**src/rtl/shade_unit.sv**
```systemverilog
// Two-stage valid/ready shading stage: scales each RGB channel of a hit record by a
// per-face brightness from a runtime-writable table, with saturation on the way out.
module shade_unit #(
    parameter int COLOR_W   = 8,
    parameter int BRIGHT_W  = 4,
    parameter int FRAC_BITS = 2
) (
    input  logic                   clk,
    input  logic                   rst,
    input  logic                   in_valid,
    output logic                   in_ready,
    input  logic                   in_hit,
    input  logic [2:0]             in_face_id,
    input  logic [3*COLOR_W-1:0]   in_color,
    output logic                   out_valid,
    input  logic                   out_ready,
    output logic                   out_hit,
    output logic [3*COLOR_W-1:0]   out_color,
    input  logic                   cfg_we,
    input  logic [2:0]             cfg_addr,
    input  logic [BRIGHT_W-1:0]    cfg_data
);

    localparam int                PROD_W  = COLOR_W + BRIGHT_W;
    localparam logic [PROD_W-1:0] SAT_MAX = PROD_W'((1 << COLOR_W) - 1);

    function automatic logic [BRIGHT_W-1:0] default_bright(input int idx);
        case (idx)
            0, 1:    return BRIGHT_W'(2);
            2:       return BRIGHT_W'(4);
            3:       return BRIGHT_W'(1);
            4, 5:    return BRIGHT_W'(3);
            default: return '0;
        endcase
    endfunction

    function automatic logic [COLOR_W-1:0] shade_chan(input logic [COLOR_W-1:0]  c,
                                                      input logic [BRIGHT_W-1:0] b);
        logic [PROD_W-1:0] p;
        logic [PROD_W-1:0] s;
        p = PROD_W'(c) * PROD_W'(b);
        s = p >> FRAC_BITS;
        return (s > SAT_MAX) ? {COLOR_W{1'b1}} : s[COLOR_W-1:0];
    endfunction

    logic [BRIGHT_W-1:0]  bright_q [8];

    logic                 s1_valid_q, s1_valid_d;
    logic                 s1_hit_q,   s1_hit_d;
    logic [3*COLOR_W-1:0] s1_color_q, s1_color_d;
    logic [BRIGHT_W-1:0]  s1_bright_q, s1_bright_d;
    logic                 s2_valid_q, s2_valid_d;
    logic                 s2_hit_q,   s2_hit_d;
    logic [3*COLOR_W-1:0] s2_color_q, s2_color_d;

    logic                 s1_adv, s2_adv, accept;
    logic [BRIGHT_W-1:0]  lookup_b;
    logic [3*COLOR_W-1:0] shaded;

    // NOTE: the table is reset (not left as plain storage) because its default contents are architectural.
    always_ff @(posedge clk) begin
        if (rst) begin
            for (int i = 0; i < 8; i++) bright_q[i] <= default_bright(i);
        end else if (cfg_we) begin
            bright_q[cfg_addr] <= cfg_data;
        end
    end

    assign s2_adv   = !s2_valid_q || out_ready;
    assign s1_adv   = !s1_valid_q || s2_adv;
    assign in_ready = s1_adv;
    assign accept   = in_valid && s1_adv;

    // Lookup sees the pre-write table, so a same-cycle cfg write only affects later records.
    assign lookup_b = in_hit ? bright_q[in_face_id] : '0;

    always_comb begin
        shaded = '0;
        for (int ch = 0; ch < 3; ch++) begin
            shaded[ch*COLOR_W +: COLOR_W] = shade_chan(s1_color_q[ch*COLOR_W +: COLOR_W], s1_bright_q);
        end
    end

    // NOTE: every next-state signal takes its hold value first, so no path leaves it unassigned (no latch).
    always_comb begin
        s1_valid_d  = s1_valid_q;
        s1_hit_d    = s1_hit_q;
        s1_color_d  = s1_color_q;
        s1_bright_d = s1_bright_q;
        s2_valid_d  = s2_valid_q;
        s2_hit_d    = s2_hit_q;
        s2_color_d  = s2_color_q;
        if (s1_adv) begin
            s1_valid_d = in_valid;
            if (accept) begin
                s1_hit_d    = in_hit;
                s1_color_d  = in_color;
                s1_bright_d = lookup_b;
            end
        end
        if (s2_adv) begin
            s2_valid_d = s1_valid_q;
            if (s1_valid_q) begin
                s2_hit_d   = s1_hit_q;
                s2_color_d = shaded;
            end
        end
    end

    // NOTE: state registers use non-blocking assignment so all stages update from the same pre-edge values.
    always_ff @(posedge clk) begin
        if (rst) begin
            s1_valid_q  <= 1'b0;
            s1_hit_q    <= 1'b0;
            s1_color_q  <= '0;
            s1_bright_q <= '0;
            s2_valid_q  <= 1'b0;
            s2_hit_q    <= 1'b0;
            s2_color_q  <= '0;
        end else begin
            s1_valid_q  <= s1_valid_d;
            s1_hit_q    <= s1_hit_d;
            s1_color_q  <= s1_color_d;
            s1_bright_q <= s1_bright_d;
            s2_valid_q  <= s2_valid_d;
            s2_hit_q    <= s2_hit_d;
            s2_color_q  <= s2_color_d;
        end
    end

    assign out_valid = s2_valid_q;
    assign out_hit   = s2_hit_q;
    assign out_color = s2_color_q;

endmodule

```
**config.mk**
```make
export PLATFORM = ihp-sg13g2
export DESIGN_NAME = shade_unit
export DESIGN_NICKNAME = d
export VERILOG_FILES = /design/src/rtl/shade_unit.sv
export SDC_FILE = /design/constraint.sdc
export NUM_CORES = 1
export LEC_CHECK = 0
export BUFFER_PORTS_ARGS = -buffer_cell sg13g2_buf_2
export CAP_MARGIN = 20
export CORE_ASPECT_RATIO = 1.5
export CORE_MARGIN = 25
export CORE_UTILIZATION = 50
export DETAILED_ROUTE_END_ITERATION = 8
export PLACE_DENSITY = 0.75
export REMOVE_ABC_BUFFERS = 1
export SYNTH_ARGS = -nofsm -noshare
export SYNTH_HDL_FRONTEND = slang
export SYNTH_SLANG_ARGS = --single-unit
```
**constraint.sdc**
```tcl
create_clock -name clk -period 2.9 [get_ports clk]
set_clock_uncertainty 0.05 [all_clocks]
set_input_delay 0.58 -clock clk [delete_from_list [all_inputs] [get_ports clk]]
set_output_delay 0.58 -clock clk [all_outputs]
set_load 0.01 [all_outputs]
```
==> summary.txt, run 1 <==
Outcome
  – Outcome: finished with violations
  – Failing checks: max-fanout violations

Synth
  – Largest family of logic cells by synthesized area: simple AND/OR/NAND/NOR gates
  – Syn_area_per_cell: 13.2 um^2
  – Post-synthesis xor/xnor area fraction: 9.34%
  – Seq/Total Area, Yosys: 31.9%
  – Compound-cell area share of the yosys netlist: 19.0%
  – Yosys reg bits: 88
  – Share of the synthesized area in the top cell type: 31.9%
  – Post-synthesis simple-gate area fraction: 28.6%
  – Synth top area cells: dfrbpq_1, nand2_1, xnor2_1
  – Mapped Area: 0.0135 mm^2
  – Synth warn: 1
  – Mux cell area share after synthesis: 3.33%
  – Post-Synthesis Cells: 1025
  – Synth cell types: 37
  – Synth area leader: dfrbpq_1

Setup path
  – CP required: 3.03 ns
  – CP cell instances: buf_1 -> nand4_1 -> o21ai_1 -> xnor2_1 -> xnor2_1 -> nand2b_1 -> a21o_2 -> and4_1 -> nor2_1 -> nand4_1 -> o21ai_1 -> nor3_2
  – Reg2Reg Depth: 12
  – Worst Setup End Kind: flip-flop
  – Critical Path Max Stage Delay: 0.36 ns
  – CP Launch Type: flip-flop
  – WS Path Type: reg2reg
  – R2r setup slk: 0.33 ns
  – CP Data Arrival Time: 2.70 ns
  – Worst r2r dst: out_color[21]
  – Reg-to-Reg Start: s1_bright_q[1]
  – Crit path max fanout: 8
  – Slowest-stage cell, CP: nand4_1

Floorplan
  – Initial Utilization: 51.6%
  – Die Y-Extent: 251 um
  – Core area: 0.0262 mm^2
  – Die X: 184 um
  – Die Area: 0.0463 mm^2
  – Row count: 52
  – Ports: 67
  – Tap cells: 0

Detailed routing
  – Highest routed layer: Metal5
  – Drt first-iter violations: 371
  – DRC Markers: 0
  – Drt first pass iters: 4
  – DR WL/cell: 22.5 um
  – Metal4 Wirelength: 1350 um
  – DRT Metal2 WL: 15000 um
  – Vias per inst: 6.01
  – Final ANT Viol Nets: 0
  – Metal3 wire length: 10100 um
  – Final WL: 26500 um
  – DR vias: 7082

Clocking
  – H-tree level count: 4
  – CTS tree: built
  – Post_cts resized: 0
  – Post-CTS Hold Fix Bufs: 0
  – Clock tree buffer depth: 2
  – Clock Sinks: 88
  – Clock Tree Root: buf_8
  – Total CTS buffers: 17
  – Worst-Skew Late Latency: 0.30 ns
  – Clock slew at reported path FFs: 0.03 ns
  – Post-CTS setup buffers: 0

Placed design
  – Dpl cells: 1154
  – Setup Slack @ Placement: 0.377 ns
  – Port Buffer Count: 66
  – Hpwl dp: 21200 um
  – Gpl congestion: 0.511

STA
  – Worst Setup Slack, final: 0.333 ns
  – Final setup fails: 0
  – Final hold vios: 0
  – Relative slew slack: 79.0%
  – Tightest Pin Transition: 0.526 ns
  – F_max: 390 MHz
  – WHS: 0.244 ns
  – Final worst-path cycle share: 88.5%
  – Final min period: 2.57 ns
  – Setup TNS: 0 ns
  – Max-fanout violation count: 1
  – RSZ-0062 raised after global routing: false
  – Max Slew Vio Count: 0

GRT
  – Pin count of the biggest net entering global routing: 17
  – Initial antenna violation count: 0
  – All-layer global routing usage: 7.84%
  – Total grt overflow: 0
  – First-pass GRT wire length: 42500 um
  – Number of global-route vias before repair: 6720

Layout
  – Synthesis-to-layout area growth: 11.9%
  – Fill count: 1510
  – Most frequent cells in the layout: nand2_1, o21ai_1, dfrbpq_1, tiehi, a21oi_1
  – # diodes: 0
  – Nets: 1213
  – Most common cell after layout, fill and taps aside: nand2_1
  – Non-Filler Instances: 1179
  – Share of cells above drive strength 1: 9.75%

Job
  – Maxcap violations: 0

Pwr
  – Switching share of power: 18.3%
  – Comb pwr share: 7.5%
  – Leakage Power: 758 nW
  – Clk pwr share: 38.9%
  – Sequential power share: 53.6%
  – Switch Pwr: 0.585 mW
  – Pint: 2.62 mW
  – P per Cell Area: 212 mW/mm^2
  – VDD IR-drop max: 4.91 mV

Min path
  – Hold_sp: bright_q[7][0]
  – WHS Endpoint: bright_q[7][0]
  – Hold depth: 2
  – Min-Delay Path Class: reg2reg
==> critical path, delay by kind of cell, from the launching register on <==
kind                   cells  cell delay (ns)
AND/OR/NAND/NOR            6             1.08
AO/OA/AOI/OAI              3             0.58
flip-flops                 1             0.24
XOR/XNOR                   2             0.27
buffers and inverters      1             0.23
==> flip-flops by register name (all words and copies together), names as in the netlist <==
signal / flops
out_hit: 1
out_color: 24
s1_valid_q: 1
out_valid: 1
s1_bright_q: 4
s1_color_q: 24
s1_hit_q: 1
bright_q: 32
==> cell families after synthesis <==
family	count (synthesis)
AO/OA/AOI/OAI	256
XOR/XNOR	87
buffers and inverters	117
other	1
flip-flops	88
multiplexers	16
AND/OR/NAND/NOR	460
==> stage by stage <==
step | instance area [um^2] | utilization [%] | power, mW
global placement | 14300 | 54.7 | 1.97
detailed placement | 14300 | 54.7 | 1.97
finish | 15100 | 57.7 | 3.20
CTS | 15100 | 57.7 | 3.23
global route | 15100 | 57.7 | 3.31
floorplan | 13300 | - | 1.86
==> power groups by stage <==
| stage | Combinational [mW] | Sequential (mW) | Clock, mW |
|---|---|---|---|
| 3_5_place_dp | 0.239 | 1.73 | 0 |
| 3_3_place_gp | 0.237 | 1.73 | 0 |
| 4_1_cts | 0.241 | 1.72 | 1.27 |
| 6_report | 0.240 | 1.72 | 1.25 |
| 5_1_grt | 0.271 | 1.72 | 1.32 |
| 2_1_floorplan | 0.126 | 1.74 | 0 |
==> how the worst max path moves through the flow <==
stage	startpoint	end	slack [ns]	depth (start not counted)
6_report	s1_bright_q[1]	out_color[21]	0.33	12
5_1_grt	s1_bright_q[1]	out_color[16]	0.08	12
4_1_cts	s1_bright_q[1]	out_color[21]	0.38	12
3_5_place_dp	s1_bright_q[1]	out_color[21]	0.38	12
3_3_place_gp	s1_bright_q[1]	out_color[21]	0.47	12
2_1_floorplan	s1_bright_q[2]	out_color[16]	0.20	11
==> synthesized netlist by cell type (all sizes together) <==
| library cell | n |
|---|---|
| or2 | 14 |
| nand2 | 222 |
| nor3 | 25 |
| mux2 | 8 |
| and3 | 3 |
| mux4 | 8 |
| a221oi | 14 |
| a21o | 7 |
| tiehi | 1 |
| xnor2 | 72 |
| or3 | 5 |
| nor2 | 56 |
| nand4 | 20 |
| buf | 89 |
| nand3b | 6 |
| nor4 | 6 |
| a21oi | 95 |
| nor2b | 11 |
| xor2 | 15 |
| and4 | 5 |
| dfrbpq | 88 |
| or4 | 2 |
| a22oi | 28 |
| o21ai | 112 |
| and2 | 33 |
| nand3 | 27 |
| nand2b | 25 |
| inv | 28 |
==> area by class of cell <==
type	instances	area, um^2	area share [%]
Clock buffer	17	749	4.95
Clock inverter	8	43.5	0.288
Inverter	28	152	1.01
Multi-Input combinational cell	819	8160	53.9
Sequential cell	88	4310	28.5
Tie cell	88	639	4.22
Timing Repair Buffer	131	1070	7.10
==> metal layers <==
layer / GRT usage (%) / vias to the layer above
Metal2: 21.8 / 3106
Metal4: 0.303 / 2
Metal1: - / 3762
Metal5: 0 / -
Metal3: 10.6 / 212
Power figures use the tool's default switching activity.
==> inputs of run 2 (changes only) <==
Settings changed: CORE_UTILIZATION 50 to 54, PLACE_DENSITY 0.75 to 0.8.
==> summary.txt, run 2 (synthesis results as in run 1) <==
Outcome
  – Outcome: finished with violations
  – Failing checks: max-fanout violations

Floorplan
  – Tap cells: 0 (unchanged)
  – Ports: 67 (unchanged)
  – Die Area: 0.0437 mm^2 (-5.7%)
  – Core area: 0.0243 mm^2 (-7.3%)
  – Row count: 50 (-3.8%)
  – Initial Utilization: 55.6% (+4.1 points)
  – Die Y-Extent: 244 um (-3.0%)
  – Die X: 179 um (-2.8%)

STA
  – Relative slew slack: 79.7% (+0.71 points)
  – Worst Setup Slack, final: 0.278 ns (-0.0555 ns)
  – Setup TNS: 0 ns (unchanged)
  – Final hold vios: 0 (unchanged)
  – Final worst-path cycle share: 90.4% (+1.9 points)
  – Max-fanout violation count: 1 (unchanged)
  – Final min period: 2.62 ns (+0.0555 ns)
  – Tightest Pin Transition: 0.508 ns (-0.0178 ns)
  – Max Slew Vio Count: 0 (unchanged)
  – RSZ-0062 raised after global routing: false
  – F_max: 381 MHz (-2.1%)
  – Final setup fails: 0 (unchanged)

Setup path
  – Worst Setup End Kind: flip-flop
  – CP required: 3.02 ns (about the same)
  – WS Path Type: reg2reg
  – CP Data Arrival Time: 2.74 ns (+0.04 ns)
  – CP Launch Type: flip-flop
  – Crit path max fanout: 8 (unchanged)

Detailed routing
  – Drt first pass iters: 5 (+1)
  – Vias per inst: 6.15 (+2.4%)
  – DR vias: 7259 (+2.5%)
  – Drt first-iter violations: 499 (+35%)
  – DR WL/cell: 22.9 um (+1.6%)
  – DRC Markers: 0 (unchanged)
  – Final ANT Viol Nets: 0 (unchanged)
  – Final WL: 27000 um (+1.7%)

Clocking
  – CTS tree: built
  – Post-CTS setup buffers: 0 (unchanged)
  – Post-CTS Hold Fix Bufs: 0 (unchanged)
  – Clock slew at reported path FFs: 0.03 ns (about the same)
  – Clock Tree Root: buf_8
  – H-tree level count: 4 (unchanged)
  – Total CTS buffers: 17 (unchanged)
  – Post_cts resized: 0 (unchanged)
  – Worst-Skew Late Latency: 0.30 ns (about the same)
  – Clock Sinks: 88 (unchanged)
  – Clock tree buffer depth: 2 (unchanged)

Layout
  – Design area: 0.0151 mm^2 (about the same)
  – Most frequent cells in the layout: nand2_1, o21ai_1, dfrbpq_1, tiehi, a21oi_1
  – Largest reg by FF count: bright_q
  – # diodes: 0 (unchanged)
  – Fill count: 1359 (-10%)
  – Non-Filler Instances: 1180 (+0.085%)
  – Most common cell after layout, fill and taps aside: nand2_1
  – Share of cells above drive strength 1: 9.58% (-0.18 points)
  – Nets: 1214 (+0.082%)
  – Synthesis-to-layout area growth: 11.9% (about the same)
  – Max reg flops: 32 (unchanged)

Pwr
  – P per Cell Area: 211 mW/mm^2 (-0.16%)
  – Total power draw: 3.20 mW (-0.14%)
  – VDD IR-drop max: 6.48 mV (+32%)
  – Leakage Power: 638 nW (-16%)

Placed design
  – Setup Slack @ Placement: 0.360 ns (-0.0174 ns)
  – Placement Cell Area: 0.0143 mm^2 (about the same)
  – Port Buffer Count: 66 (unchanged)
  – Hpwl dp: 21500 um (+1.3%)
  – Gpl congestion: 0.502 (-1.7%)
  – Dpl cells: 1155 (+0.087%)

GRT
  – First-pass GRT wire length: 43000 um (+1.3%)
  – Total grt overflow: 0 (unchanged)
  – Initial antenna violation count: 0 (unchanged)
  – Pin count of the biggest net entering global routing: 17 (unchanged)
  – Number of global-route vias before repair: 6916 (+2.9%)
  – All-layer global routing usage: 8.45% (+0.61 points)

Min path
  – Min-Delay Path Class: reg2reg

Job
  – Maxcap violations: 0 (unchanged)
run 2: cell count changes in the layout (fill, tap and decap cells not counted), sizes merged:
| cell | delta |
|---|---|
| buf | +1 |
run 2: final cells by class:
cell class | instances | area (um^2) | share of cell area (%)
multi-input combinational | 819 | 8160 | 53.9
sequential | 88 | 4310 | 28.5
timing repair buffer | 132 | 1080 | 7.12
clock buffer | 17 | 749 | 4.95
tie | 88 | 639 | 4.22
inverter | 28 | 152 | 1.01
clock inverter | 8 | 43.5 | 0.288
run 2: path summary, 6_finish.rpt:
path                                startpoint        endpoint  slack [ns]  depth (start not counted)
worst max-delay path            s1_bright_q[2]    out_color[8]        0.28                         14
worst min-delay path            bright_q[7][0]  bright_q[7][0]        0.25                          2
worst max register to register  s1_bright_q[2]    out_color[8]        0.28                         14
worst min register to register  bright_q[7][0]  bright_q[7][0]        0.25                          2
run 2: critical path, cell delays in order (launching register included):
cell      delay (ns)
dfrbpq_1        0.22
buf_1           0.15
buf_1           0.18
buf_1           0.19
buf_1           0.20
nand2_1         0.13
xnor2_1         0.13
xnor2_1         0.19
xnor2_1         0.17
o21ai_1         0.27
a21oi_2         0.15
o21ai_1         0.17
nor3_2          0.08
nor2_2          0.13
a21oi_1         0.10
run 2: where the power goes:
part	total [mW]	switching (mW)	internal [mW]
clock	1.24	0.403	0.834
sequential	1.72	0.0275	1.69
combinational	0.242	0.150	0.0926
run 2: metrics by stage:
step	hold WS, ns	util (%)
after floorplan	0.217	-
after global placement	0.232	59.0
after detailed placement	0.237	59.0
after CTS	0.246	62.2
after global routing	0.259	62.2
final	0.246	62.2
run 2: metal layers:
layer / routed length (um) / vias up / GRT usage (%)
Metal1: - / 3764 / -
Metal5: 15 / - / 0
Metal2: 14900 / 3194 / 23.6
Metal4: 1770 / 2 / 0.361
Metal3: 10300 / 299 / 11.2
==> inputs of run 3 (changes only) <==
Settings changed: REMOVE_ABC_BUFFERS 1 to not set, SETUP_SLACK_MARGIN set to 0.2.
==> summary.txt, run 3 (synthesis results as in run 1) <==
Setup path
  – Worst Setup End Kind: flip-flop
  – CP most frequent cell: xnor2_1
  – CP Launch Type: flip-flop
  – CP Data Arrival Time: 2.62 ns (-0.12 ns)
  – Critical Path Max Stage Delay: 0.29 ns (+0.02 ns)
  – CP cell instances: buf_2 -> buf_1 -> buf_2 -> buf_1 -> nand2_1 -> xnor2_1 -> xnor2_1 -> xnor2_1 -> a21oi_1 -> o21ai_1 -> nand2_1 -> o21ai_1 -> nor3_2 -> nor2_2 -> a21oi_1
  – CP required: 3.01 ns (about the same)
  – WS Path Type: reg2reg
  – Crit path max fanout: 8 (unchanged)
  – Slowest-stage cell, CP: xnor2_1

Outcome
  – Failing checks: max-fanout violations
  – Outcome: finished with violations

Floorplan
  – Core area: 0.0243 mm^2 (unchanged)
  – Die X: 179 um (unchanged)
  – Tap cells: 0 (unchanged)
  – Ports: 67 (unchanged)
  – Row count: 50 (unchanged)
  – Die Area: 0.0437 mm^2 (unchanged)
  – Initial Utilization: 55.6% (unchanged)
  – Die Y-Extent: 244 um (unchanged)

Layout
  – Fin util: 62.4% (+0.13 points)
  – Design area: 0.0152 mm^2 (+0.20%)
  – Most common cell after layout, fill and taps aside: nand2_1
  – Nets: 1217 (+0.25%)
  – Synthesis-to-layout area growth: 12.1%
  – Largest reg by FF count: bright_q
  – Most frequent cells in the layout: nand2_1, o21ai_1, dfrbpq_1, tiehi, a21oi_1
  – Max reg flops: 32 (unchanged)
  – Share of cells above drive strength 1: 9.97% (+0.40 points)
  – # diodes: 0 (unchanged)

GRT
  – Total grt overflow: 0 (unchanged)
  – All-layer global routing usage: 8.44% (-0.0091 points)
  – Number of global-route vias before repair: 7031 (+1.7%)
  – First-pass GRT wire length: 43300 um (+0.49%)
  – Initial antenna violation count: 0 (unchanged)
  – Pin count of the biggest net entering global routing: 17 (unchanged)

Clocking
  – CTS tree: built
  – Worst-Skew Late Latency: 0.30 ns (about the same)
  – H-tree level count: 4 (unchanged)
  – Clock slew at reported path FFs: 0.03 ns (about the same)
  – Post_cts resized: 0 (unchanged)
  – Total CTS buffers: 17 (unchanged)
  – Clock Sinks: 88 (unchanged)
  – Clock tree buffer depth: 2 (unchanged)
  – Clock Tree Root: buf_8
  – Post-CTS Hold Fix Bufs: 0 (unchanged)

Detailed routing
  – DRT Metal2 WL: 14400 um (-3.6%)
  – Metal4 Wirelength: 1450 um (-18%)
  – Vias per inst: 6.16 (+0.16%)
  – Final WL: 26500 um (-1.8%)
  – Final ANT Viol Nets: 0 (unchanged)
  – DR WL/cell: 22.4 um (-2.1%)
  – Drt first pass iters: 4 (-1)
  – Drt first-iter violations: 583 (+17%)
  – Metal3 wire length: 10600 um (+3.3%)
  – DRC Markers: 0 (unchanged)
  – DR vias: 7289 (+0.41%)
  – Highest routed layer: Metal5

Min path
  – Min-Delay Path Class: reg2reg

Pwr
  – VDD IR-drop max: 13.9 mV (+110%)
  – P per Cell Area: 211 mW/mm^2 (about the same)
  – Leakage Power: 639 nW (+0.18%)

Job
  – Maxcap violations: 0 (unchanged)

STA
  – WHS: 0.242 ns (-0.00421 ns)
  – Final setup fails: 0 (unchanged)
  – Final hold vios: 0 (unchanged)
  – Final worst-path cycle share: 86.5% (-4.0 points)
  – Setup TNS: 0 ns (unchanged)
  – Max-fanout violation count: 1 (unchanged)
  – Tightest Pin Transition: 0.513 ns (+0.00517 ns)
  – Relative slew slack: 79.5% (-0.21 points)
  – F_max: 399 MHz (+4.6%)
  – RSZ-0062 raised after global routing: false
  – Max Slew Vio Count: 0 (unchanged)
  – Final min period: 2.51 ns (-0.115 ns)

Placed design
  – Placement Cell Area: 0.0144 mm^2 (+0.11%)
  – Hpwl dp: 20700 um (-3.5%)
  – Gpl congestion: 0.514 (+2.4%)
  – Port Buffer Count: 66 (unchanged)
-- run 3: cell types whose count changed in the layout (fill, tap and decap cells not counted) --
| cell | delta |
|---|---|
| buf_2 | +5 |
| buf_1 | -2 |
-- run 3: timing repair --
item / 4_1_cts / 5_1_grt
setup buffers: 0 / 2
hold endpoints to repair: 0 / 0
setup endpoints to repair: 0 / 1
-- run 3: metrics by stage --
step	instances	worst slack (ns)	total power, mW
2_1_floorplan	1112	0.898	1.90
3_3_place_gp	1156	0.520	1.97
3_5_place_dp	1156	0.444	1.97
4_1_cts	1181	0.447	3.23
5_1_grt	1183	0.207	3.32
6_report	1183	0.393	3.20
-- run 3: metal layers --
| metal | track usage, % | vias to the layer above |
|---|---|---|
| Metal5 | 0 | - |
| Metal4 | 0.196 | 7 |
| Metal3 | 12.0 | 241 |
| Metal1 | - | 3775 |
| Metal2 | 22.8 | 3266 |
-- run 3: critical path: cells and delay by family, from the launching register on --
family	cells	cell delay (ns)
simple gates	4	0.43
compound gates	4	0.48
flops	1	0.22
buf+inv	4	0.62
xor+xnor	3	0.58
-- run 3: path summary, 6_finish.rpt --
check,start,to,slack (ns),cells after the start
min,bright_q[7][1],bright_q[7][1],0.24,2
min reg2reg,bright_q[7][1],bright_q[7][1],0.24,2
max,s1_bright_q[2],out_color[9],0.39,15
max reg2reg,s1_bright_q[2],out_color[9],0.39,15
-- run 3: area by class of cell --
| cell class | count | area [um^2] |
|---|---|---|
| Clock buffer | 17 | 749 |
| Clock inverter | 8 | 43.5 |
| Fill cell | 1346 | 9150 |
| Inverter | 28 | 152 |
| Multi-Input combinational cell | 819 | 8160 |
| Sequential cell | 88 | 4310 |
| Tie cell | 88 | 639 |
| Timing Repair Buffer | 135 | 1110 |
-- run 3: where the power goes --
group,internal (mW),switching [mW]
combinational,0.0935,0.150
sequential,1.69,0.0265
clock,0.834,0.410
